This run uses the ASAP7 PDK with modified .lib files. The gates' delay, capacitance and power values were changed, so the results differ from those of the original ASAP7. The other PDK files (.lef, .gds, wire RC) are unchanged.

[src/rtl/matmul_seq_if.sv]
`default_nettype none
// ============================================================================
// Module      : matmul_seq_if
// Description : Job handshake and DRAM port bundle for the matrix-multiply
//               sequencer. The slave side is the sequencer; the master side
//               is the control unit / memory environment.
// Revision    : 1.0 - initial release
// ============================================================================
interface matmul_seq_if #(
  parameter int WIDTH  = 8,
  parameter int ADDR_W = 8
);
  logic              start;
  logic [ADDR_W-1:0] dim_m;
  logic [ADDR_W-1:0] dim_k;
  logic [ADDR_W-1:0] dim_n;
  logic [ADDR_W-1:0] base_a;
  logic [ADDR_W-1:0] base_b;
  logic [ADDR_W-1:0] base_c;
  logic              busy;
  logic              done;
  logic [ADDR_W-1:0] mem_addr;
  logic              mem_rd;
  logic [WIDTH-1:0]  mem_rdata;
  logic              mem_wr;
  logic [WIDTH-1:0]  mem_wdata;

  modport master (
    output start, dim_m, dim_k, dim_n, base_a, base_b, base_c, mem_rdata,
    input  busy, done, mem_addr, mem_rd, mem_wr, mem_wdata
  );

  modport slave (
    input  start, dim_m, dim_k, dim_n, base_a, base_b, base_c, mem_rdata,
    output busy, done, mem_addr, mem_rd, mem_wr, mem_wdata
  );
endinterface
`default_nettype wire

[src/rtl/matmul_seq.sv]
`default_nettype none
// ============================================================================
// Module      : matmul_seq
// Description : Sequencer computing C = A x B over a single-port DRAM.
//               A is MxK, B is KxN, C is MxN, all row-major. Each output
//               element takes 3K+1 cycles (K x {RD_A, RD_B, MAC} + WR_C).
//               Optional feature macro MATMUL_SAT_EN: unsigned saturating
//               accumulation; otherwise the accumulator wraps mod 2^WIDTH.
// Revision    : 1.0 - initial release
// ============================================================================
module matmul_seq #(
  parameter int WIDTH  = 8,
  parameter int ADDR_W = 8
) (
  input  logic         clk,
  input  logic         rst,
  matmul_seq_if.slave  bus
);

  typedef enum logic [2:0] {
    S_IDLE = 3'd0,
    S_RD_A = 3'd1,
    S_RD_B = 3'd2,
    S_MAC  = 3'd3,
    S_WR_C = 3'd4,
    S_DONE = 3'd5
  } state_t;

  localparam logic [ADDR_W-1:0] c_one = ADDR_W'(1);

  state_t            r_state;
  state_t            w_next_state;

  // Latched job descriptor
  logic [ADDR_W-1:0] r_dim_m;
  logic [ADDR_W-1:0] r_dim_k;
  logic [ADDR_W-1:0] r_dim_n;
  logic [ADDR_W-1:0] r_base_b;

  // Loop counters and running address pointers. Row pointers advance by
  // K (for A) and N (for C) when i increments, and the B pointer walks down
  // a column by N per k step, so no multiplier is needed for addressing.
  logic [ADDR_W-1:0] r_i;
  logic [ADDR_W-1:0] r_j;
  logic [ADDR_W-1:0] r_k;
  logic [ADDR_W-1:0] r_a_row;
  logic [ADDR_W-1:0] r_c_row;
  logic [ADDR_W-1:0] r_b_ptr;

  logic [WIDTH-1:0]  r_a_reg;
  logic [WIDTH-1:0]  r_acc;
  logic [WIDTH-1:0]  w_acc_next;

  logic              w_last_k;
  logic              w_last_j;
  logic              w_last_i;
  logic              w_zero_dim;

  assign w_last_k   = (r_k == r_dim_k - c_one);
  assign w_last_j   = (r_j == r_dim_n - c_one);
  assign w_last_i   = (r_i == r_dim_m - c_one);
  assign w_zero_dim = (bus.dim_m == '0) || (bus.dim_k == '0) || (bus.dim_n == '0);

`ifdef MATMUL_SAT_EN
  localparam logic [WIDTH-1:0] c_acc_max = '1;

  logic [2*WIDTH-1:0] w_prod;
  logic [2*WIDTH:0]   w_sum;

  // Full-width product and sum; any bit above WIDTH means overflow, and a
  // saturated accumulator stays saturated because products are unsigned.
  always_comb begin
    w_prod     = {{WIDTH{1'b0}}, r_a_reg} * {{WIDTH{1'b0}}, bus.mem_rdata};
    w_sum      = {1'b0, w_prod} + {{(WIDTH+1){1'b0}}, r_acc};
    w_acc_next = (|w_sum[2*WIDTH:WIDTH]) ? c_acc_max : w_sum[WIDTH-1:0];
  end
`else
  logic [WIDTH-1:0] w_prod_lo;

  // Wrapping accumulation only needs the low WIDTH bits of the product.
  always_comb begin
    w_prod_lo  = r_a_reg * bus.mem_rdata;
    w_acc_next = r_acc + w_prod_lo;
  end
`endif

  // State register
  always_ff @(posedge clk) begin
    if (rst) begin
      r_state <= S_IDLE;
    end else begin
      r_state <= w_next_state;
    end
  end

  // Next-state logic and registered-state output decode
  always_comb begin
    w_next_state  = r_state;
    bus.busy      = 1'b0;
    bus.done      = 1'b0;
    bus.mem_rd    = 1'b0;
    bus.mem_wr    = 1'b0;
    bus.mem_addr  = '0;
    bus.mem_wdata = '0;
    case (r_state)
      S_IDLE: begin
        if (bus.start) begin
          w_next_state = w_zero_dim ? S_DONE : S_RD_A;
        end
      end
      S_RD_A: begin
        bus.busy     = 1'b1;
        bus.mem_rd   = 1'b1;
        bus.mem_addr = r_a_row + r_k;
        w_next_state = S_RD_B;
      end
      S_RD_B: begin
        bus.busy     = 1'b1;
        bus.mem_rd   = 1'b1;
        bus.mem_addr = r_b_ptr;
        w_next_state = S_MAC;
      end
      S_MAC: begin
        bus.busy     = 1'b1;
        w_next_state = w_last_k ? S_WR_C : S_RD_A;
      end
      S_WR_C: begin
        bus.busy      = 1'b1;
        bus.mem_wr    = 1'b1;
        bus.mem_addr  = r_c_row + r_j;
        bus.mem_wdata = r_acc;
        w_next_state  = (w_last_i && w_last_j) ? S_DONE : S_RD_A;
      end
      S_DONE: begin
        bus.done     = 1'b1;
        w_next_state = S_IDLE;
      end
      default: begin
        w_next_state = S_IDLE;
      end
    endcase
  end

  // Datapath: job latch, loop counters, address pointers and accumulator
  always_ff @(posedge clk) begin
    if (rst) begin
      r_dim_m  <= '0;
      r_dim_k  <= '0;
      r_dim_n  <= '0;
      r_base_b <= '0;
      r_i      <= '0;
      r_j      <= '0;
      r_k      <= '0;
      r_a_row  <= '0;
      r_c_row  <= '0;
      r_b_ptr  <= '0;
      r_a_reg  <= '0;
      r_acc    <= '0;
    end else begin
      case (r_state)
        S_IDLE: begin
          if (bus.start) begin
            r_dim_m  <= bus.dim_m;
            r_dim_k  <= bus.dim_k;
            r_dim_n  <= bus.dim_n;
            r_base_b <= bus.base_b;
            r_a_row  <= bus.base_a;
            r_c_row  <= bus.base_c;
            r_b_ptr  <= bus.base_b;
            r_i      <= '0;
            r_j      <= '0;
            r_k      <= '0;
            r_acc    <= '0;
          end
        end
        S_RD_B: begin
          r_a_reg <= bus.mem_rdata;
        end
        S_MAC: begin
          r_acc <= w_acc_next;
          if (w_last_k) begin
            r_k <= '0;
          end else begin
            r_k     <= r_k + c_one;
            r_b_ptr <= r_b_ptr + r_dim_n;
          end
        end
        S_WR_C: begin
          r_acc <= '0;
          if (w_last_j) begin
            // Next row of C: restart B at column 0, move A and C rows down.
            r_j     <= '0;
            r_i     <= r_i + c_one;
            r_a_row <= r_a_row + r_dim_k;
            r_c_row <= r_c_row + r_dim_n;
            r_b_ptr <= r_base_b;
          end else begin
            r_j     <= r_j + c_one;
            r_b_ptr <= r_base_b + r_j + c_one;
          end
        end
        default: begin
        end
      endcase
    end
  end

endmodule
`default_nettype wire
[src/flat_wrapper.sv]
// flat-port wrapper written by rule: the top's interface ports become plain ports
module matmul_seq_flat 
#(
  parameter int WIDTH  = 8,
  parameter int ADDR_W = 8
)
  (clk, rst, bus_start, bus_dim_m, bus_dim_k, bus_dim_n, bus_base_a, bus_base_b, bus_base_c, bus_mem_rdata, bus_busy, bus_done, bus_mem_addr, bus_mem_rd, bus_mem_wr, bus_mem_wdata);
  matmul_seq_if #(.WIDTH(WIDTH), .ADDR_W(ADDR_W)) bus_i ();
  input  logic clk;
  input  logic rst;
  input wire logic [$bits(bus_i.start)-1:0] bus_start;
  input wire logic [$bits(bus_i.dim_m)-1:0] bus_dim_m;
  input wire logic [$bits(bus_i.dim_k)-1:0] bus_dim_k;
  input wire logic [$bits(bus_i.dim_n)-1:0] bus_dim_n;
  input wire logic [$bits(bus_i.base_a)-1:0] bus_base_a;
  input wire logic [$bits(bus_i.base_b)-1:0] bus_base_b;
  input wire logic [$bits(bus_i.base_c)-1:0] bus_base_c;
  input wire logic [$bits(bus_i.mem_rdata)-1:0] bus_mem_rdata;
  output wire logic [$bits(bus_i.busy)-1:0] bus_busy;
  output wire logic [$bits(bus_i.done)-1:0] bus_done;
  output wire logic [$bits(bus_i.mem_addr)-1:0] bus_mem_addr;
  output wire logic [$bits(bus_i.mem_rd)-1:0] bus_mem_rd;
  output wire logic [$bits(bus_i.mem_wr)-1:0] bus_mem_wr;
  output wire logic [$bits(bus_i.mem_wdata)-1:0] bus_mem_wdata;
  assign bus_i.start = bus_start;
  assign bus_i.dim_m = bus_dim_m;
  assign bus_i.dim_k = bus_dim_k;
  assign bus_i.dim_n = bus_dim_n;
  assign bus_i.base_a = bus_base_a;
  assign bus_i.base_b = bus_base_b;
  assign bus_i.base_c = bus_base_c;
  assign bus_i.mem_rdata = bus_mem_rdata;
  assign bus_busy = bus_i.busy;
  assign bus_done = bus_i.done;
  assign bus_mem_addr = bus_i.mem_addr;
  assign bus_mem_rd = bus_i.mem_rd;
  assign bus_mem_wr = bus_i.mem_wr;
  assign bus_mem_wdata = bus_i.mem_wdata;
  matmul_seq #(.WIDTH(WIDTH), .ADDR_W(ADDR_W)) u_core (.clk(clk), .rst(rst), .bus(bus_i));
endmodule
[config.mk]
export PLATFORM = asap7
export DESIGN_NAME = matmul_seq_flat
export DESIGN_NICKNAME = d
export VERILOG_FILES = /design/src/rtl/matmul_seq_if.sv /design/src/rtl/matmul_seq.sv /design/src/flat_wrapper.sv
export SDC_FILE = /design/constraint.sdc
export NUM_CORES = 1
export LEC_CHECK = 0
export ABC_CLOCK_PERIOD_IN_PS = 575
export BC_NLDM_LIB_FILES = /design/modified/asap7sc7p5t_AO_RVT_FF_nldm_211120.lib /design/modified/asap7sc7p5t_INVBUF_RVT_FF_nldm_220122.lib /design/modified/asap7sc7p5t_OA_RVT_FF_nldm_211120.lib /design/modified/asap7sc7p5t_SIMPLE_RVT_FF_nldm_211120.lib /design/modified/asap7sc7p5t_SEQ_RVT_FF_nldm_220123.lib
export BUFFER_PORTS_ARGS = -buffer_cell BUFx2_ASAP7_75t_R
export CORE_ASPECT_RATIO = 0.9
export CORE_MARGIN = 1
export CORE_UTILIZATION = 38
export CORNER = BC
export DETAILED_ROUTE_END_ITERATION = 12
export PLACE_DENSITY = 0.62
export SLEW_MARGIN = 15
export SYNTH_ARGS = -nofsm -noshare
export SYNTH_HDL_FRONTEND = slang
export SYNTH_SLANG_ARGS = --single-unit
[constraint.sdc]
# times in ps, capacitances in fF
create_clock -name clk -period 575 [get_ports clk]
set_input_delay 28.75 -clock clk [delete_from_list [all_inputs] [get_ports clk]]
set_output_delay 28.75 -clock clk [all_outputs]
set_load 5 [all_outputs]
[asap7_excerpts/config.mk]
# Excerpt of asap7/config.mk
# The design's config.mk overrides what is set with ?=.
export DONT_USE_CELLS          = *x1p*_ASAP7* *xp*_ASAP7*
export DONT_USE_CELLS          += SDF* ICG*
export IO_PLACER_H             ?= M4
export IO_PLACER_V             ?= M5
export MIN_ROUTING_LAYER       ?= M2
export MIN_CLK_ROUTING_LAYER   ?= M4
export MAX_ROUTING_LAYER       ?= M7
[asap7_excerpts/tech.lef]
# Excerpt of asap7/lef/asap7_tech_1x_201209.lef
LAYER M2
  TYPE ROUTING ;
  DIRECTION HORIZONTAL ;
  WIDTH 0.018 ;
  PITCH 0.045 0.036 ;
END M2
LAYER M3
  TYPE ROUTING ;
  DIRECTION VERTICAL ;
  PITCH 0.036 ;
  WIDTH 0.018 ;
END M3
LAYER M4
  TYPE ROUTING ;
  DIRECTION HORIZONTAL ;
  PITCH 0.048 ;
  WIDTH 0.024 ;
END M4
LAYER M5
  TYPE ROUTING ;
  DIRECTION VERTICAL ;
  PITCH 0.048 ;
  WIDTH 0.024 ;
END M5
LAYER M6
  TYPE ROUTING ;
  DIRECTION HORIZONTAL ;
  PITCH 0.064 ;
  WIDTH 0.032 ;
END M6
LAYER M7
  TYPE ROUTING ;
  DIRECTION VERTICAL ;
  PITCH 0.064 ;
  WIDTH 0.032 ;
  TYPE ROUTING ;
  DIRECTION VERTICAL ;
END M7
# Excerpt of asap7/lef/asap7sc7p5t_28_R_1x_220121a.lef
SITE asap7sc7p5t
  CLASS CORE ;
  SIZE 0.054 BY 0.270 ;
END asap7sc7p5t
[asap7_excerpts/setRC.tcl]
# Excerpt of asap7/setRC.tcl
# kohm/um and fF/um, for estimates until the routed wires are extracted.
set_layer_rc -layer M2 -resistance 4.62311E-02 -capacitance 1.84542E-01
set_layer_rc -layer M3 -resistance 3.63251E-02 -capacitance 1.53955E-01
set_layer_rc -layer M4 -resistance 2.03083E-02 -capacitance 1.89434E-01
set_layer_rc -layer M5 -resistance 1.93005E-02 -capacitance 1.71593E-01
set_layer_rc -layer M6 -resistance 1.18619E-02 -capacitance 1.76146E-01
set_layer_rc -layer M7 -resistance 1.25311E-02 -capacitance 1.47030E-01
set_wire_rc -signal -resistance 3.23151E-02 -capacitance 1.73323E-01
set_wire_rc -clock -resistance 5.13971E-02 -capacitance 1.44549E-01
[asap7_excerpts/modified/cells.lib]
/* Modified .lib (not the original ASAP7 values) */
/* An excerpt, not the whole library; the values are the modified ones that the flow read. It holds,
   for a selection of cell families, the type with the most instances after synthesis (run 1). Some
   cells of the worst setup path after layout (run 1) are included. Delay tables are given for some
   arcs of that path, cut to the rows and columns near its slews and loads. Of an arc's conditions,
   only those that set its delay on the path are kept. The other tables are samples, cut to their
   first index points. All files have the units and conditions of the first. Everything else is left
   out. */
/* /design/modified/asap7sc7p5t_AO_RVT_FF_nldm_211120.lib (modified) */
library (asap7sc7p5t_AO_RVT_FF_nldm_211120) {
  delay_model : table_lookup;
  capacitive_load_unit (1,ff);
  leakage_power_unit : "1pW";
  time_unit : "1ps";
  voltage_unit : "1V";
  nom_voltage : 0.77;
  lu_table_template (delay_template_7x7_x1) {
    variable_1 : input_net_transition;
    variable_2 : total_output_net_capacitance;
  }
  cell (AO21x1_ASAP7_75t_R) {
    area : 0.08748;
    leakage_power () {
      value : 178.793;
    }
    pin (Y) {
      direction : output;
      function : "(A1 * A2) + (B)";
    }
    pin (A1) {
      direction : input;
      capacitance : 0.880411;
      rise_capacitance : 0.880411;
      fall_capacitance : 0.868468;
    }
    pin (A2) {
      direction : input;
      capacitance : 0.900526;
      rise_capacitance : 0.900526;
      fall_capacitance : 0.900281;
    }
    pin (B) {
      direction : input;
      capacitance : 0.900937;
      rise_capacitance : 0.890082;
      fall_capacitance : 0.900937;
    }
  }
  cell (AO32x1_ASAP7_75t_R) {
    area : 0.11664;
    pin (Y) {
      direction : output;
      function : "(A1 * A2 * A3) + (B1 * B2)";
      timing () {
        related_pin : "A2";
        timing_sense : positive_unate;
        timing_type : combinational;
        when : "(A1 * A3 * B1 * !B2)";
        cell_fall (delay_template_7x7_x1) {
          index_1 ("5, 10");
          index_2 ("0.72, 1.44, 2.88");
          values ( \
            "30.1612, 33.7954, 39.8793", \
            "31.8811, 35.5201, 41.6135" \
          );
        }
      }
    }
    pin (A1) {
      direction : input;
      capacitance : 0.789425;
      rise_capacitance : 0.782467;
      fall_capacitance : 0.789425;
    }
    pin (A2) {
      direction : input;
      capacitance : 0.667027;
      rise_capacitance : 0.667027;
      fall_capacitance : 0.662271;
    }
    pin (A3) {
      direction : input;
      capacitance : 0.734776;
      rise_capacitance : 0.734776;
      fall_capacitance : 0.729641;
    }
    pin (B1) {
      direction : input;
      capacitance : 0.689991;
      rise_capacitance : 0.688926;
      fall_capacitance : 0.689991;
    }
    pin (B2) {
      direction : input;
      capacitance : 0.629186;
      rise_capacitance : 0.629186;
      fall_capacitance : 0.621896;
    }
  }
}
/* /design/modified/asap7sc7p5t_INVBUF_RVT_FF_nldm_220122.lib (modified) */
library (asap7sc7p5t_INVBUF_RVT_FF_nldm_211120) {
  lu_table_template (delay_template_7x7_x1) {
    variable_1 : input_net_transition;
    variable_2 : total_output_net_capacitance;
  }
  cell (BUFx2_ASAP7_75t_R) {
    area : 0.0729;
    leakage_power () {
      value : 100.025;
    }
    pin (Y) {
      direction : output;
      function : "A";
    }
    pin (A) {
      direction : input;
      capacitance : 0.755925;
      rise_capacitance : 0.755925;
      fall_capacitance : 0.755485;
    }
  }
  cell (BUFx3_ASAP7_75t_R) {
    area : 0.08748;
    pin (Y) {
      direction : output;
      function : "A";
      timing () {
        related_pin : "A";
        timing_sense : positive_unate;
        timing_type : combinational;
        cell_fall (delay_template_7x7_x1) {
          index_1 ("5, 10, 20");
          index_2 ("1.44, 2.88, 5.76");
          values ( \
            "18.75, 21.23, 25.4132", \
            "21.2354, 23.7172, 27.89", \
            "25.9852, 28.4612, 32.6418" \
          );
        }
      }
    }
    pin (A) {
      direction : input;
      capacitance : 0.908502;
      rise_capacitance : 0.908309;
      fall_capacitance : 0.908502;
    }
  }
  cell (INVx1_ASAP7_75t_R) {
    area : 0.04374;
    leakage_power () {
      value : 51.2074;
    }
    pin (Y) {
      direction : output;
      function : "!A";
      timing () {
        related_pin : "A";
        timing_sense : negative_unate;
        timing_type : combinational;
        cell_rise (delay_template_7x7_x1) {
          index_1 ("20, 40");
          index_2 ("0.72, 1.44, 2.88");
          values ( \
            "10.5105, 13.9811, 19.4499", \
            "14.0149, 18.6173, 25.9432" \
          );
        }
      }
    }
    pin (A) {
      direction : input;
      capacitance : 0.676879;
      rise_capacitance : 0.676841;
      fall_capacitance : 0.676879;
    }
  }
}
/* /design/modified/asap7sc7p5t_OA_RVT_FF_nldm_211120.lib (modified) */
library (asap7sc7p5t_OA_RVT_FF_nldm_211120) {
  lu_table_template (delay_template_7x7_x1) {
    variable_1 : input_net_transition;
    variable_2 : total_output_net_capacitance;
  }
  power_lut_template (power_template_7x7_x1) {
    variable_1 : input_transition_time;
    variable_2 : total_output_net_capacitance;
  }
  cell (OA211x2_ASAP7_75t_R) {
    area : 0.11664;
    leakage_power () {
      value : 193.371;
    }
    pin (Y) {
      direction : output;
      function : "(A1 * B * C) + (A2 * B * C)";
      timing () {
        related_pin : "A1";
        timing_sense : positive_unate;
        timing_type : combinational;
        cell_rise (delay_template_7x7_x1) {
          index_1 ("5, 10");
          index_2 ("1.44, 2.88, 5.76");
          values ( \
            "28.0706, 32.2531, 39.161", \
            "30.1291, 34.1729, 41.114" \
          );
        }
      }
      internal_power () {
        related_pin : "C";
        when : "(!A1 * A2 * B)";
        rise_power (power_template_7x7_x1) {
          index_1 ("5, 10");
          index_2 ("1.44, 2.88");
          values ( \
            "0.210428, 0.215929", \
            "0.208476, 0.213791" \
          );
        }
      }
    }
    pin (A1) {
      direction : input;
      capacitance : 0.763044;
      rise_capacitance : 0.756661;
      fall_capacitance : 0.763044;
    }
    pin (A2) {
      direction : input;
      capacitance : 0.804291;
      rise_capacitance : 0.803794;
      fall_capacitance : 0.804291;
    }
    pin (B) {
      direction : input;
      capacitance : 0.616194;
      rise_capacitance : 0.616194;
      fall_capacitance : 0.60671;
    }
    pin (C) {
      direction : input;
      capacitance : 0.630638;
      rise_capacitance : 0.630638;
      fall_capacitance : 0.61919;
    }
  }
}
/* /design/modified/asap7sc7p5t_SIMPLE_RVT_FF_nldm_211120.lib (modified) */
library (asap7sc7p5t_SIMPLE_RVT_FF_nldm_250407) {
  lu_table_template (delay_template_7x7) {
    variable_1 : input_net_transition;
    variable_2 : total_output_net_capacitance;
  }
  power_lut_template (power_template_7x7) {
    variable_1 : input_transition_time;
    variable_2 : total_output_net_capacitance;
  }
  cell (AND2x2_ASAP7_75t_R) {
    area : 0.08748;
    cell_leakage_power : 168.157;
    leakage_power () {
      value : 168.157;
    }
    pin (Y) {
      direction : output;
      function : "(A * B)";
      timing () {
        related_pin : "A";
        timing_sense : positive_unate;
        timing_type : combinational;
        cell_rise (delay_template_7x7) {
          index_1 ("5, 10, 20");
          index_2 ("1.44, 2.88");
          values ( \
            "20.9635, 24.5531", \
            "22.3628, 25.9489", \
            "24.86, 28.4652" \
          );
        }
      }
    }
    pin (A) {
      direction : input;
      capacitance : 0.689943;
      rise_capacitance : 0.689943;
      fall_capacitance : 0.676168;
    }
    pin (B) {
      direction : input;
      capacitance : 0.703953;
      rise_capacitance : 0.70289;
      fall_capacitance : 0.703953;
    }
  }
  cell (FAx1_ASAP7_75t_R) {
    area : 0.20412;
    cell_leakage_power : 263.228;
    leakage_power () {
      value : 263.228;
    }
    pin (CON) {
      direction : output;
      function : "(!A * !B) + (!A * !CI) + (!B * !CI)";
      timing () {
        related_pin : "A";
        timing_sense : negative_unate;
        timing_type : combinational;
        when : "(!B * CI)";
        cell_fall (delay_template_7x7) {
          index_1 ("20, 40, 80");
          index_2 ("0.72, 1.44, 2.88");
          values ( \
            "17.401, 21.2332, 28.4476", \
            "20.7099, 25.0626, 32.9929", \
            "25.2366, 30.5059, 39.8751" \
          );
        }
      }
      internal_power () {
        related_pin : "CI";
        rise_power (power_template_7x7) {
          index_1 ("5, 10, 20");
          index_2 ("0.72, 1.44, 2.88");
          values ( \
            "0.586348, 0.590386, 0.593361", \
            "0.577719, 0.584052, 0.589521", \
            "0.564142, 0.573378, 0.582338" \
          );
        }
      }
    }
    pin (SN) {
      direction : output;
      function : "(A * B * !CI) + (A * !B * CI) + (!A * B * CI) + (!A * !B * !CI)";
    }
    pin (A) {
      direction : input;
      capacitance : 2.24761;
      rise_capacitance : 2.24761;
      fall_capacitance : 2.24554;
    }
    pin (B) {
      direction : input;
      capacitance : 2.46618;
      rise_capacitance : 2.46258;
      fall_capacitance : 2.46618;
    }
    pin (CI) {
      direction : input;
      capacitance : 1.81642;
      rise_capacitance : 1.81394;
      fall_capacitance : 1.81642;
    }
  }
  cell (NAND2x1_ASAP7_75t_R) {
    area : 0.08748;
    cell_leakage_power : 151.887;
    leakage_power () {
      value : 151.887;
    }
    pin (Y) {
      direction : output;
      function : "(!A) + (!B)";
      timing () {
        related_pin : "A";
        timing_sense : negative_unate;
        timing_type : combinational;
        cell_rise (delay_template_7x7) {
          index_1 ("5, 10, 20");
          index_2 ("0.72, 1.44");
          values ( \
            "14.4242, 18.1484", \
            "17.4728, 21.2193", \
            "22.8674, 27.3251" \
          );
        }
      }
    }
    pin (A) {
      direction : input;
      capacitance : 0.992662;
      rise_capacitance : 0.992662;
      fall_capacitance : 0.961685;
    }
    pin (B) {
      direction : input;
      capacitance : 0.994106;
      rise_capacitance : 0.992625;
      fall_capacitance : 0.994106;
    }
  }
  cell (NOR2x1_ASAP7_75t_R) {
    area : 0.08748;
    cell_leakage_power : 61.011;
    leakage_power () {
      value : 61.011;
    }
    pin (Y) {
      direction : output;
      function : "(!A * !B)";
      timing () {
        related_pin : "A";
        timing_sense : negative_unate;
        timing_type : combinational;
        cell_rise (delay_template_7x7) {
          index_1 ("5, 10");
          index_2 ("0.72, 1.44");
          values ( \
            "10.0221, 12.8124", \
            "11.8222, 14.7016" \
          );
        }
      }
    }
    pin (A) {
      direction : input;
      capacitance : 1.1766;
      rise_capacitance : 1.13697;
      fall_capacitance : 1.1766;
    }
    pin (B) {
      direction : input;
      capacitance : 1.19253;
      rise_capacitance : 1.19253;
      fall_capacitance : 1.19041;
    }
  }
  cell (OR2x2_ASAP7_75t_R) {
    area : 0.08748;
    pin (Y) {
      direction : output;
      function : "(A) + (B)";
      timing () {
        related_pin : "B";
        timing_sense : positive_unate;
        timing_type : combinational;
        cell_fall (delay_template_7x7) {
          index_1 ("20, 40");
          index_2 ("1.44, 2.88");
          values ( \
            "39.6228, 44.2791", \
            "48.4296, 53.2558" \
          );
        }
      }
    }
    pin (A) {
      direction : input;
      capacitance : 0.740614;
      rise_capacitance : 0.724349;
      fall_capacitance : 0.740614;
    }
    pin (B) {
      direction : input;
      capacitance : 0.737934;
      rise_capacitance : 0.737934;
      fall_capacitance : 0.737198;
    }
  }
  cell (OR3x1_ASAP7_75t_R) {
    area : 0.08748;
    cell_leakage_power : 135.42;
    leakage_power () {
      value : 135.42;
    }
    pin (Y) {
      direction : output;
      function : "(A) + (B) + (C)";
    }
    pin (A) {
      direction : input;
      capacitance : 0.843267;
      rise_capacitance : 0.843267;
      fall_capacitance : 0.841682;
    }
    pin (B) {
      direction : input;
      capacitance : 0.791011;
      rise_capacitance : 0.775883;
      fall_capacitance : 0.791011;
    }
    pin (C) {
      direction : input;
      capacitance : 0.833686;
      rise_capacitance : 0.81678;
      fall_capacitance : 0.833686;
    }
  }
  cell (XNOR2x2_ASAP7_75t_R) {
    area : 0.16038;
    cell_leakage_power : 290.206;
    leakage_power () {
      value : 290.206;
    }
    pin (Y) {
      direction : output;
      function : "(A * B) + (!A * !B)";
      timing () {
        related_pin : "B";
        timing_sense : negative_unate;
        timing_type : combinational;
        when : "!A";
        cell_fall (delay_template_7x7) {
          index_1 ("10, 20");
          index_2 ("1.44, 2.88");
          values ( \
            "32.7153, 36.0041", \
            "35.1414, 38.4319" \
          );
        }
      }
    }
    pin (A) {
      direction : input;
      capacitance : 1.00648;
      rise_capacitance : 1.00052;
      fall_capacitance : 1.00648;
    }
    pin (B) {
      direction : input;
      capacitance : 0.943336;
      rise_capacitance : 0.943336;
      fall_capacitance : 0.853942;
    }
  }
}
/* /design/modified/asap7sc7p5t_SEQ_RVT_FF_nldm_220123.lib (modified) */
library (asap7sc7p5t_SEQ_RVT_FF_nldm_220123) {
  lu_table_template (delay_template_7x7) {
    variable_1 : input_net_transition;
    variable_2 : total_output_net_capacitance;
  }
  power_lut_template (passive_power_template_7x1) {
    variable_1 : input_transition_time;
  }
  cell (DFFHQNx1_ASAP7_75t_R) {
    area : 0.2916;
    leakage_power () {
      value : 256.187;
    }
    pin (QN) {
      direction : output;
      function : "IQN";
      timing () {
        related_pin : "CLK";
        timing_sense : non_unate;
        timing_type : rising_edge;
        cell_fall (delay_template_7x7) {
          index_1 ("20, 40");
          index_2 ("1.44, 2.88, 5.76");
          values ( \
            "52.043, 59.5464, 71.0668", \
            "57.1406, 64.6422, 76.1625" \
          );
        }
      }
    }
    pin (CLK) {
      direction : input;
      capacitance : 0.485469;
      rise_capacitance : 0.481228;
      fall_capacitance : 0.485469;
      internal_power () {
        when : "(!D * !QN)";
        fall_power (passive_power_template_7x1) {
          index_1 ("5, 10, 20");
          values ( \
            "0.576651, 0.571996, 0.567854" \
          );
        }
      }
    }
    pin (D) {
      direction : input;
      capacitance : 0.577855;
      rise_capacitance : 0.577855;
      fall_capacitance : 0.575908;
    }
    ff (IQN,IQNN) {
      clocked_on : "CLK";
      next_state : "!D";
    }
  }
}
(results with the modified .lib)
# After elaboration in Yosys (flattened, before gate mapping)
# Index checks and enable logic that the tools add are counted.
# word_totals
output_inout_bits	20
inputBits	59
wordCells	86
ff_bits	99
# op_classes
add_sub_neg	14
muxes	29
reduce_logical	18
n_mul	1
eq_ne	11
# ops
cell	n
8-bit 2-to-1 mux	12
8-bit one-hot mux with 2 select lines	5
8-bit one-hot mux with 3 select lines	3
8-bit adder	7
8-bit by 1-bit adder with 8-bit output, second input constant	4
8-bit == test	3
8-bit zero test	3
8-bit by 1-bit subtractor with 8-bit output, second input constant	3
3-bit one-hot mux with 5 select lines	1
3-bit 2-to-1 mux	4
8-bit by 8-bit multiplier with 8-bit output	1
2-bit AND reduction	4
3-bit by 2-bit == test with 1-bit output, second input constant	2
3-bit == test, second input constant	2
3-bit AND reduction	2
1-bit 2-to-1 mux	4
2-bit inequality test, second input constant	2
2-bit nonzero test	2
4-bit OR reduction	1
3-bit by 1-bit == test with 1-bit output, second input constant	1
3-bit zero test	1
3-bit nonzero test	1
1-bit logical OR	2
2-bit by 1-bit inequality test with 1-bit output, second input constant	1
other kinds (2)	2

# Longest topological paths before layout
# Gate-level depths: netlist (run 1).
# logic_depth
word_depth	6
ltp_mapped	16
ltp_nobuf	15

# Worst setup path after synthesis (run 1)
# OpenSTA, ideal clock, no wires.
# synth_timing
path_type	register to register
from	register u_core.r_a_reg[1]
to	register u_core.r_acc[7]
required_time_ps	562.5
n_path_buf	0
arrival_ps	598.4
slack_ps	-35.8
path_stages_with_launch	16
period_less_slack_ps	610.8
setup_ps	12.5
cell_sequence	DFFHQNx1 -> INVx1 -> AND2x2 -> FAx1 -> INVx1 -> FAx1 -> OR3x1 -> OR2x2 -> FAx1 -> INVx1 -> MAJx2 -> MAJx2 -> AND3x1 -> OA211x2 -> OA21x2 -> OA21x2
# synth_via
elab_chain_len	3
# synth_lines
item	line	text
start, declared	matmul_seq.sv:50	logic [WIDTH-1:0] r_a_reg;
start signal, assigned	matmul_seq.sv:177	r_a_reg <= bus.mem_rdata;
8-bit by 8-bit multiplier with 8-bit output	matmul_seq.sv:82	w_prod_lo = r_a_reg * bus.mem_rdata;
8-bit adder	matmul_seq.sv:83	w_acc_next = r_acc + w_prod_lo;
8-bit one-hot mux with 3 select lines	matmul_seq.sv:160	case (r_state)
end signal, assigned	matmul_seq.sv:180	r_acc <= w_acc_next;
end, declared	matmul_seq.sv:51	logic [WIDTH-1:0] r_acc;
# No other way between the ends.
# A chain may end at the register's enable or synchronous reset.

# Final worst setup path (run 1)
# layout_timing
from	register u_core.r_a_row[0]
to	output bus_mem_addr[7]
# layout_via
elab_chain_len	2
# layout_lines
item	line	text
start, declared	matmul_seq.sv:46	logic [ADDR_W-1:0] r_a_row;
start signal, assigned	matmul_seq.sv:167	r_a_row <= bus.base_a;
start signal, assigned	matmul_seq.sv:194	r_a_row <= r_a_row + r_dim_k;
8-bit adder	matmul_seq.sv:114	bus.mem_addr = r_a_row + r_k;
8-bit one-hot mux with 3 select lines	matmul_seq.sv:105	case (r_state)
end, declared	flat_wrapper.sv:21	output wire logic [$bits(bus_i.mem_addr)-1:0] bus_mem_addr;
# No other way between the ends.

# Cells and area after synthesis (run 1), for the excerpt's cell types
# synth_cell_usage
cell	n	total_area_um2
INVx1	113	4.943
DFFHQNx1	99	28.868
OA211x2	75	8.748
NAND2x1	68	5.949
AO21x1	64	5.599
XNOR2x2	50	8.019
FAx1	47	9.594
BUFx2	46	3.353
AND2x2	43	3.762
OR3x1	28	2.449
OR2x2	16	1.400
NOR2x1	15	1.312
AO32x1	10	1.166
other types (26)	194	24.582
total	868	109.744

# Cell delays on the worst setup path of the routed design (run 1)
# Loads are pin plus wire capacitance. Wire resistance can move a delay away from a plain table lookup.
# layout_launch
path_type	register to output
launch_clk_at_ps	84.4
# layout_arcs
cell	pins	edges	wire_delay_in_ps	input_slew_ps	fanout	load_fF	arc_delay_ps	out_arrival_ps
DFFHQNx1	CLK to QN	rise to fall	0.0	36.1	2	1.93	58.6	143.0
OR2x2	B to Y	fall to fall	0.2	26.4	2	2.33	45.3	188.4
MAJx2	C to Y	fall to fall	0.2	20.4	1	1.37	28.3	216.9
MAJx2	C to Y	fall to fall	0.2	12.5	1	1.87	27.1	244.2
FAx1	CI to CON	fall to rise	0.1	13.4	1	2.33	30.0	274.2
FAx1	A to CON	rise to fall	0.1	62.3	1	0.85	24.1	298.4
INVx1	A to Y	fall to rise	0.1	32.7	1	1.88	18.9	317.4
FAx1	CI to CON	rise to fall	0.1	23.7	1	1.96	26.4	343.9
FAx1	CI to CON	fall to rise	0.1	44.9	1	1.14	32.6	376.6
XOR2x2	A to Y	rise to rise	0.1	46.9	1	1.01	40.1	416.8
XNOR2x2	B to Y	rise to fall	0.1	10.4	1	0.89	31.5	448.4
AO32x1	A2 to Y	fall to fall	0.1	9.2	1	2.31	38.7	487.2
AO21x1	B to Y	fall to fall	0.6	27.1	1	1.20	30.9	518.7
BUFx3	A to Y	fall to fall	0.2	18.5	1	5.14	30.8	549.7
# layout_path_end
arrival_ps	550.1
required_time_ps	546.2
slack_ps	-3.9

(results with the modified .lib)
==> results of run 1 <==
[worst max-delay path: cells and delay by family, from the launching register on]
family / cells / cell delay (ps)
AND/OR/NAND/NOR: 1 / 45
buffers and inverters: 2 / 50
adder cells (fa/ha/maj): 6 / 168
flip-flops: 1 / 59
XOR/XNOR: 2 / 72
AO/OA/AOI/OAI: 2 / 70
[per-layer routing]
| metal | vias up | global-route usage | part of all wire |
|---|---|---|---|
| M2 | 4642 | 0.225 | 0.41 |
| M1 | 3201 | - | - |
| M4 | 51 | 0.0190 | 0.094 |
| M5 | 0 | 0.0167 | 0.020 |
| M6 | 0 | 0 | 0 |
| M3 | 455 | 0.173 | 0.47 |
| M7 | - | 0 | 0 |
[metrics by stage]
stage          instances  TNS, ps  hold WS (ps)
2_1_floorplan        868        0          46.4
4_1_cts             1146    -33.2          3.11
3_5_place_dp        1044    -7.35          58.5
3_3_place_gp        1044    -1.27          58.6
6_report            1146    -3.87          7.78
5_1_grt             1146    -52.8          3.84
[cell type report]
class / count / area, µm²
Clock inverter: 5 / 0.933
Inverter: 113 / 5.04
Sequential cell: 99 / 28.9
Tap cell: 118 / 3.44
Clock buffer: 11 / 1.56
Fill cell: 1433 / 158
Timing Repair Buffer: 192 / 14.5
Multi-Input combinational cell: 608 / 72.7
[report_power, final]
part           leakage (nW)  internal (mW)  total, mW  switching (mW)
Sequential             27.6          0.225      0.255          0.0304
Clock                  2.33         0.0748      0.182           0.107
Combinational           117          0.105      0.240           0.135
Total                   147          0.404      0.677           0.273
[worst max-delay path by stage]
stage / from / to / slack (ps)
after CTS: u_core.r_k[0] / bus_mem_addr[7] / -11
after global placement: bus_mem_rdata[1] / u_core.r_acc[7] / -1
after floorplan: u_core.r_a_reg[1] / u_core.r_acc[7] / 0.7
after global routing: u_core.r_a_row[0] / bus_mem_addr[7] / -24
final: u_core.r_a_row[0] / bus_mem_addr[7] / -4
after detailed placement: bus_mem_rdata[1] / u_core.r_acc[7] / -7
[layout by cell type, fill, tap and decap left out, drive strengths merged]
cell       n
AND2      43
AND3      37
AND4       7
AND5       5
AO21      64
AO211      2
AO22       6
AO221      7
AO222      3
AO31       1
AO32      10
AOI21      9
AOI211    16
AOI22      3
AOI221     1
BUF      203
CKINVDC    2
DFFHQN    99
FA        47
INV      116
MAJ       15
NAND2     70
NOR2      15
NOR3       4
OA21      18
OA211     75
OA22       2
OAI21     16
OAI22      2
OR2       16
OR3       29
OR4       11
OR5        5
XNOR2     50
XOR2      19
[what timing repair did]
action,4_1_cts,5_1_grt
setup buffers,3,0
resized for setup,5,6
pin swaps,7,6
gates cloned,0,0
endpoints found under the setup margin,4,5
hold endpoints to repair,51,0
hold buffers,83,0
[kinds of logic after synthesis]
family / synth area share
buf+inv: 0.0783
flops: 0.263
xor+xnor: 0.101
fa+ha+maj: 0.105
simple gates: 0.204
compound gates: 0.249
==> impl_metrics.yaml, run 1 <==
finish:
  fin_nets: 1129
  drive_gt1_frac: 0.456
  syn2layout_area_growth_pct: 15.7
  final_util: 0.446
  fin_area_um2: 127
  num_antenna_cells: 0
synthesis:
  synth_cell_types: 39
  yosys.area.top_type_share: 0.263
  synth-seq-cells: 99
  synth.most_common_cell: "INVx1"
  synthTopCellsByCount: "INVx1, DFFHQNx1, OA211x2"
  synth_top_area_cell: "DFFHQNx1"
  postSynthAreaPerCell_um2: 0.126
  synthArstFlopShare: 0
  syn_inst: 868
  ys.flop_type: "DFFHQNx1"
  yosysWarnings: 1
  ys_seq_area_frac: 0.263
  synth_fp_nets: 974
  synth_area_um2: 110
  ys_top_cells_by_area: "DFFHQNx1, FAx1, OA211x2"
global_routing:
  grt_usage: 0.0888
  grt_max_degree: 56
  grt_pass1_wl_um: 4000
  grt_pass1_vias: 7609
  grt_overflow: 0
run:
  drv_cap: 0
cts:
  cts.path.max_buffers: 2
  h-tree-depth: 3
  clkSinkCount: 99
  cts_tree: "built"
  insertion_delay_ps: 87
  cts_buffers: 9
  cts_root_buf: "BUFx4"
  clk_pin_slew_ps: 39
detailed_routing:
  wl_m4_um: 241
  ant_nets: 0
  drt_iter0_drc: 196
  drc: 0
  wl_per_cell_um: 2.23
  detail_route.wirelength_um: 2560
  drtPass1Iterations: 4
  routed_via_density: 7.29
  via_count: 8349
  m3_length_um: 1200
  wl_m2_um: 1060
setup_path:
  critPathRequiredTime_ps: 546
  cpMostUsedCell: "FAx1"
  rr_worst_depth: 14
  critPathKind: "reg2out"
  crit_path_start_kind: "register"
  critPathMaxFanout: 2
  arrival_ps: 550
  path_cells: "OR2x2, MAJx2, MAJx2, FAx1, FAx1, INVx1, FAx1, FAx1, XOR2x2, XNOR2x2, AO32x1, AO21x1, BUFx3"
  crit_slowest_cell: "DFFHQNx1"
  endpoint_kind: "primary output"
  reg2reg_to: "u_core.r_acc[7]"
  rrSetupSlack_ps: 2
  worstReg2RegStart: "u_core.r_a_reg[5]"
  slowest_delay_ps: 59
placed_design:
  routabilityCongestion: 0.586
  place_area_um2: 118
  dp_slack_ps: -7.35
  numPortBuffers: 78
  dp_hpwl_um: 1920
hold_path:
  holdPathEnd: "u_core.r_a_reg[5]"
  whs_path_depth: 4
  worstHoldStart: "bus_mem_rdata[5]"
  min_path_type: "in2reg"
sta:
  relSlewSlack: 0.335
  worst_slack_ps: -3.87
  final_period_minus_worst_setup_slack_ps: 579
  clock.fmax_mhz: 1730
  skew_ps: 7.06
  worst_pin_slew_ps: 213
  hold_violations: 0
  slew_viol_final: 0
  rsz0062_at_grt: "yes"
  setup-violations-final: 1
  finalCritPeriodShare: 1.01
pwr:
  p_per_area_mw_per_mm2: 5330
  vdd.ir_drop.worst_mv: 1.54
  finalPower_mw: 0.677
  power.leakage_nw: 147
die:
  die_area_um2: 361
  fp.dieH_um: 18.1
  ios: 79
  core_um2: 285
  start_util: 0.385
  die_w_um: 19.9
  rows: 59
status:
  violations: "negative setup slack"
  status: "finished, violations left"
Power figures use the tool's default switching activity.
==> run 2: changes to the inputs <==
Settings changed: CORE_UTILIZATION 38 to 55, PLACE_DENSITY 0.62 to 0.82.
(results with the modified .lib)
==> run 2 against run 1 <==
  * The flow still finishes with violations (negative setup slack)
  * Clock-buffer cell count shrank 2
  * Routed wire length down 5.4%
  * Sequential power barely moved
  * Largest cell class unchanged
==> impl_metrics.yaml, run 2 (synthesis gave the netlist of run 1 again) <==
sta:
  worst_slack_ps: -2.46
  hold_ws_ps: 5.29
  skew_ps: 7.16
  setup-violations-final: 1
  rsz0062_at_grt: "yes"
  hold_violations: 0
  final_period_minus_worst_setup_slack_ps: 577
  finalCritPeriodShare: 1.00
  relSlewSlack: 0.227
  clock.fmax_mhz: 1730
  worst_pin_slew_ps: 247
  slew_viol_final: 0
pwr:
  seq_power_share: 0.388
  vdd.ir_drop.worst_mv: 2.25
  swShare: 0.419
  power.switching_mw: 0.275
  p_int_mw: 0.381
  finalPower_mw: 0.656
  p_clk_frac: 0.243
  power.leakage_nw: 146
  p_per_area_mw_per_mm2: 5170
  pwr-share-comb: 0.368
die:
  die_area_um2: 260
  start_util: 0.559
  fp.dieH_um: 15.4
  ios: 79
  rows: 49
  core_um2: 196
  die_w_um: 16.9
finish:
  final_common_cell: "BUFx2"
  syn2layout_area_growth_pct: 15.5
  layout_common_cells: "BUFx2, INVx1, DFFHQNx1, OA211x2, AO21x1"
  num_antenna_cells: 0
  drive_gt1_frac: 0.457
  fin_nets: 1128
  fin_area_um2: 127
  instances_no_fill: 1125
detailed_routing:
  wl_per_cell_um: 2.15
  drc: 0
  detail_route.wirelength_um: 2420
  via_count: 8560
  drt_iter0_drc: 227
  routed_via_density: 7.61
  drtPass1Iterations: 4
  ant_nets: 0
cts:
  cts_buffers: 9
  cts_root_buf: "BUFx4"
  insertion_delay_ps: 88
  clk_pin_slew_ps: 39
  clkSinkCount: 99
  cts_tree: "built"
  h-tree-depth: 3
  cts.path.max_buffers: 2
placed_design:
  routabilityCongestion: 0.596
  place_inst: 1022
  dp_hpwl_um: 1780
  numPortBuffers: 78
  place_area_um2: 117
setup_path:
  crit_slowest_cell: "DFFHQNx1"
  critPathMaxFanout: 2
  arrival_ps: 549
  slowest_delay_ps: 61
  crit_path_start_kind: "register"
  endpoint_kind: "primary output"
  cpMostUsedCell: "FAx1"
  critPathKind: "reg2out"
  critPathRequiredTime_ps: 546
  path_cells: "OR2x2, MAJx2, MAJx2, FAx1, FAx1, INVx1, FAx1, FAx1, XOR2x2, XNOR2x2, AO32x1, AO21x1, BUFx3"
  crit_family: "adder cells"
  path_buf_inv: 2
global_routing:
  grt_overflow: 0
  grt_pass1_wl_um: 3860
  grt_usage: 0.114
  grt_max_degree: 70
  grt_pass1_vias: 7894
hold_path:
  min_path_type: "in2reg"
status:
  violations: "negative setup slack"
  status: "finished, violations left"
run:
  drv_cap: 0
## run 2: cell count changes in the layout (fill, tap and decap cells not counted), moves of 2 or more
cell / change
BUFx16f: -2
BUFx3: -2
CKINVDCx5p33: +2
CKINVDCx6p67: +2
CKINVDCx8: -2
INVx5: -2
## run 2: power by group through the flow
stage	logic (mW)	registers, mW	clock network (mW)
5_1_grt	0.251	0.256	0.168
4_1_cts	0.239	0.254	0.160
3_5_place_dp	0.225	0.262	0
3_3_place_gp	0.222	0.261	0
6_report	0.242	0.254	0.160
2_1_floorplan	0.195	0.257	0
## run 2: worst register-to-register path, stage by stage (launching register included)
cell	delay [ps]
DFFHQNx1	61
INVx2	17
AND2x2	28
XNOR2x2	28
XNOR2x2	35
FAx1	54
FAx1	66
FAx1	34
XNOR2x2	38
XNOR2x2	27
XNOR2x2	34
OR3x1	47
OA211x2	49
OA21x2	26
OA21x2	25
## run 2: layer usage
| layer | routed length [µm] | vias up | GRT usage |
|---|---|---|---|
| M7 | 0 | - | 0 |
| M5 | 58 | 0 | 0.0248 |
| M3 | 1190 | 621 | 0.227 |
| M6 | 0 | 0 | 0 |
| M2 | 832 | 4674 | 0.267 |
| M4 | 339 | 66 | 0.0367 |
| M1 | - | 3199 | - |
## run 2: metrics by stage
stage	util	setup TNS (ps)	setup slack (ps)
after floorplan	-	0	0.654
after global placement	0.596	0	2.31
after detailed placement	0.596	-5.56	-5.56
after CTS	0.643	-7.01	-7.01
after global routing	0.645	-38.7	-23.9
final	0.645	-2.46	-2.46
## run 2: area by class of cell
cell class	instances	area [µm²]
multi-input combinational	608	72.7
fill	997	69.7
sequential	99	28.9
clock inverter	7	1.87
clock buffer	9	0.919
tap	98	2.86
inverter	113	5.07
timing repair buffer	191	14.4
## run 2: repair_timing
action / CTS / global route
setup buffers: 2 / 2
endpoints found under the hold margin: 51 / 0
gates resized for setup: 6 / 6
hold buffers: 83 / 0
pin swaps: 12 / 9
endpoints found under the setup margin: 2 / 2
## run 2: worst paths after layout
kind	from	endpoint	slack [ps]	cells past startpoint
hold reg to reg	u_core.r_a_row[5]	u_core.r_a_row[5]	62	1
hold / removal	bus_base_a[7]	u_core.r_a_row[7]	5	4
setup reg to reg	u_core.r_a_reg[5]	u_core.r_acc[7]	4	14
setup / recovery	u_core.r_a_row[0]	bus_mem_addr[7]	-2	13
==> run 3: changes to the inputs <==
Settings changed: RECOVER_POWER set to 100.
(results with the modified .lib)
==> run 3 against run 2 <==
  * The run ends with max-slew violations, negative setup slack unresolved
  * Core utilization shrank 0.22 points
  * Power shrank 0.24%
  * Sequential power is essentially flat
  * Setup slack lost 0.61 ps
  * Final cell count is the same
  * Global-route usage is the same
  * Critical path depth is the same
  * Combinational power is essentially flat
  * Largest cell class unchanged
==> impl_metrics.yaml, run 3 (synthesis gave the netlist of run 1 again) <==
setup_path:
  arrival_ps: 549
  endpoint_kind: "primary output"
  rr_worst_depth: 15
  critPathRequiredTime_ps: 546
  reg2reg_to: "u_core.r_acc[7]"
  critPathKind: "reg2out"
  crit_path_start_kind: "register"
  worstReg2RegStart: "u_core.r_a_reg[2]"
  rrSetupSlack_ps: 3
  critPathMaxFanout: 2
sta:
  finalCritPeriodShare: 1.01
  clock.fmax_mhz: 1730
  worst_pin_slew_ps: 347
  skew_ps: 7.27
  rsz0062_at_grt: "yes"
  worst_slack_ps: -3.07
  hold_violations: 0
  final_period_minus_worst_setup_slack_ps: 578
  relSlewSlack: -0.0850
  setup-violations-final: 1
  slew_viol_final: 27
  hold_ws_ps: 5.48
cts:
  cts_buffers: 9
  cts_tree: "built"
  clk_pin_slew_ps: 39
  insertion_delay_ps: 87
  cts.path.max_buffers: 2
  h-tree-depth: 3
  cts_root_buf: "BUFx4"
  clkSinkCount: 99
detailed_routing:
  detail_route.wirelength_um: 2420
  drc: 0
  routed_via_density: 7.56
  drt_iter0_drc: 237
  drtPass1Iterations: 4
  wl_per_cell_um: 2.15
  via_count: 8505
  ant_nets: 0
die:
  start_util: 0.559
  die_w_um: 16.9
  die_area_um2: 260
  core_um2: 196
  fp.dieH_um: 15.4
  ios: 79
  rows: 49
finish:
  num_antenna_cells: 0
  syn2layout_area_growth_pct: 15.1
  final_common_cell: "BUFx2"
  layout_common_cells: "BUFx2, INVx1, DFFHQNx1, OA211x2"
  fin_area_um2: 126
  drive_gt1_frac: 0.454
  instances_no_fill: 1125
  num-fill-cells: 1002
  final_util: 0.643
  fin_nets: 1128
placed_design:
  place_inst: 1022
  dp_hpwl_um: 1780
  numPortBuffers: 78
  place_area_um2: 117
  routabilityCongestion: 0.596
pwr:
  vdd.ir_drop.worst_mv: 2.26
  p_per_area_mw_per_mm2: 5180
  power.leakage_nw: 146
  finalPower_mw: 0.654
run:
  drv_cap: 0
global_routing:
  grt_pass1_wl_um: 3860
  grt_max_degree: 70
  grt_pass1_vias: 7894
  grt_usage: 0.114
  grt_overflow: 0
hold_path:
  holdPathEnd: "u_core.r_a_row[7]"
  min_path_type: "in2reg"
  worstHoldStart: "bus_base_a[7]"
  whs_path_depth: 4
status:
  violations: "max-slew violations, negative setup slack"
  status: "finished, violations left"
-- run 3: cell types whose count changed in the layout (fill, tap and decap cells not counted) --
cell / change
BUFx2: +5
BUFx3: -4
AND2x2: +1
AND2x4: -1
AND5x1: +1
AND5x2: -1
BUFx6f: -1
NAND2x1: +1
NAND2x2: -1
OR3x1: +1
OR3x2: -1
-- run 3: cell type report --
| class | instances | area (µm²) | area share |
|---|---|---|---|
| clock buffers | 9 | 0.919 | 0.00727 |
| clock inverters | 7 | 1.87 | 0.0148 |
| inverters | 113 | 5.07 | 0.0402 |
| multi-input cells | 608 | 72.4 | 0.573 |
| flip-flops and latches | 99 | 28.9 | 0.229 |
| well taps | 98 | 2.86 | 0.0226 |
| repair buffers | 191 | 14.3 | 0.113 |
-- run 3: how the worst max path moves through the flow --
| stage | startpoint | end | cells after the start |
|---|---|---|---|
| 2_1_floorplan | u_core.r_a_reg[1] | u_core.r_acc[7] | 15 |
| 3_3_place_gp | bus_mem_rdata[0] | u_core.r_acc[7] | 14 |
| 3_5_place_dp | bus_mem_rdata[0] | u_core.r_acc[7] | 14 |
| 4_1_cts | u_core.r_a_row[0] | bus_mem_addr[7] | 13 |
| 5_1_grt | u_core.r_a_row[0] | bus_mem_addr[7] | 13 |
| 6_report | u_core.r_a_row[0] | bus_mem_addr[7] | 13 |
-- run 3: timing repair --
action / in CTS / in global routing
endpoints found under the hold margin: 51 / 0
hold buffers: 83 / 0
setup endpoints to repair: 2 / 2
pin swaps: 12 / 9
gates resized for setup: 6 / 6
setup buffers: 2 / 2
-- run 3: critical path, cell delays in order (launching register included) --
cell and delay [ps]:
DFFHQNx1 61, OR2x2 45, MAJx2 28, MAJx2 27
FAx1 30, FAx1 23, INVx1 20, FAx1 27
FAx1 30, XOR2x2 40, XNOR2x2 32, AO32x1 39
AO21x1 30, BUFx3 30
-- run 3: report_power, final --
group / leakage [nW] / total, mW / switching [mW] / internal (mW)
Sequential: 27.5 / 0.254 / 0.0293 / 0.225
Combinational: 116 / 0.241 / 0.136 / 0.105
Clock: 1.92 / 0.159 / 0.109 / 0.0507
-- run 3: metrics by stage --
stage / worst slack (ps) / TNS, ps
2_1_floorplan: 0.654 / 0
3_3_place_gp: 2.31 / 0
3_5_place_dp: -5.56 / -5.56
4_1_cts: -7.01 / -7.01
5_1_grt: -23.9 / -43.1
6_report: -3.07 / -3.07
-- run 3: routing by layer --
layer	track usage	vias to the layer above	wire length, µm
M2	0.267	4642	837
M6	0	0	0
M7	0	-	0
M4	0.0367	57	335
M3	0.227	608	1190
M1	-	3198	-
M5	0.0248	0	56
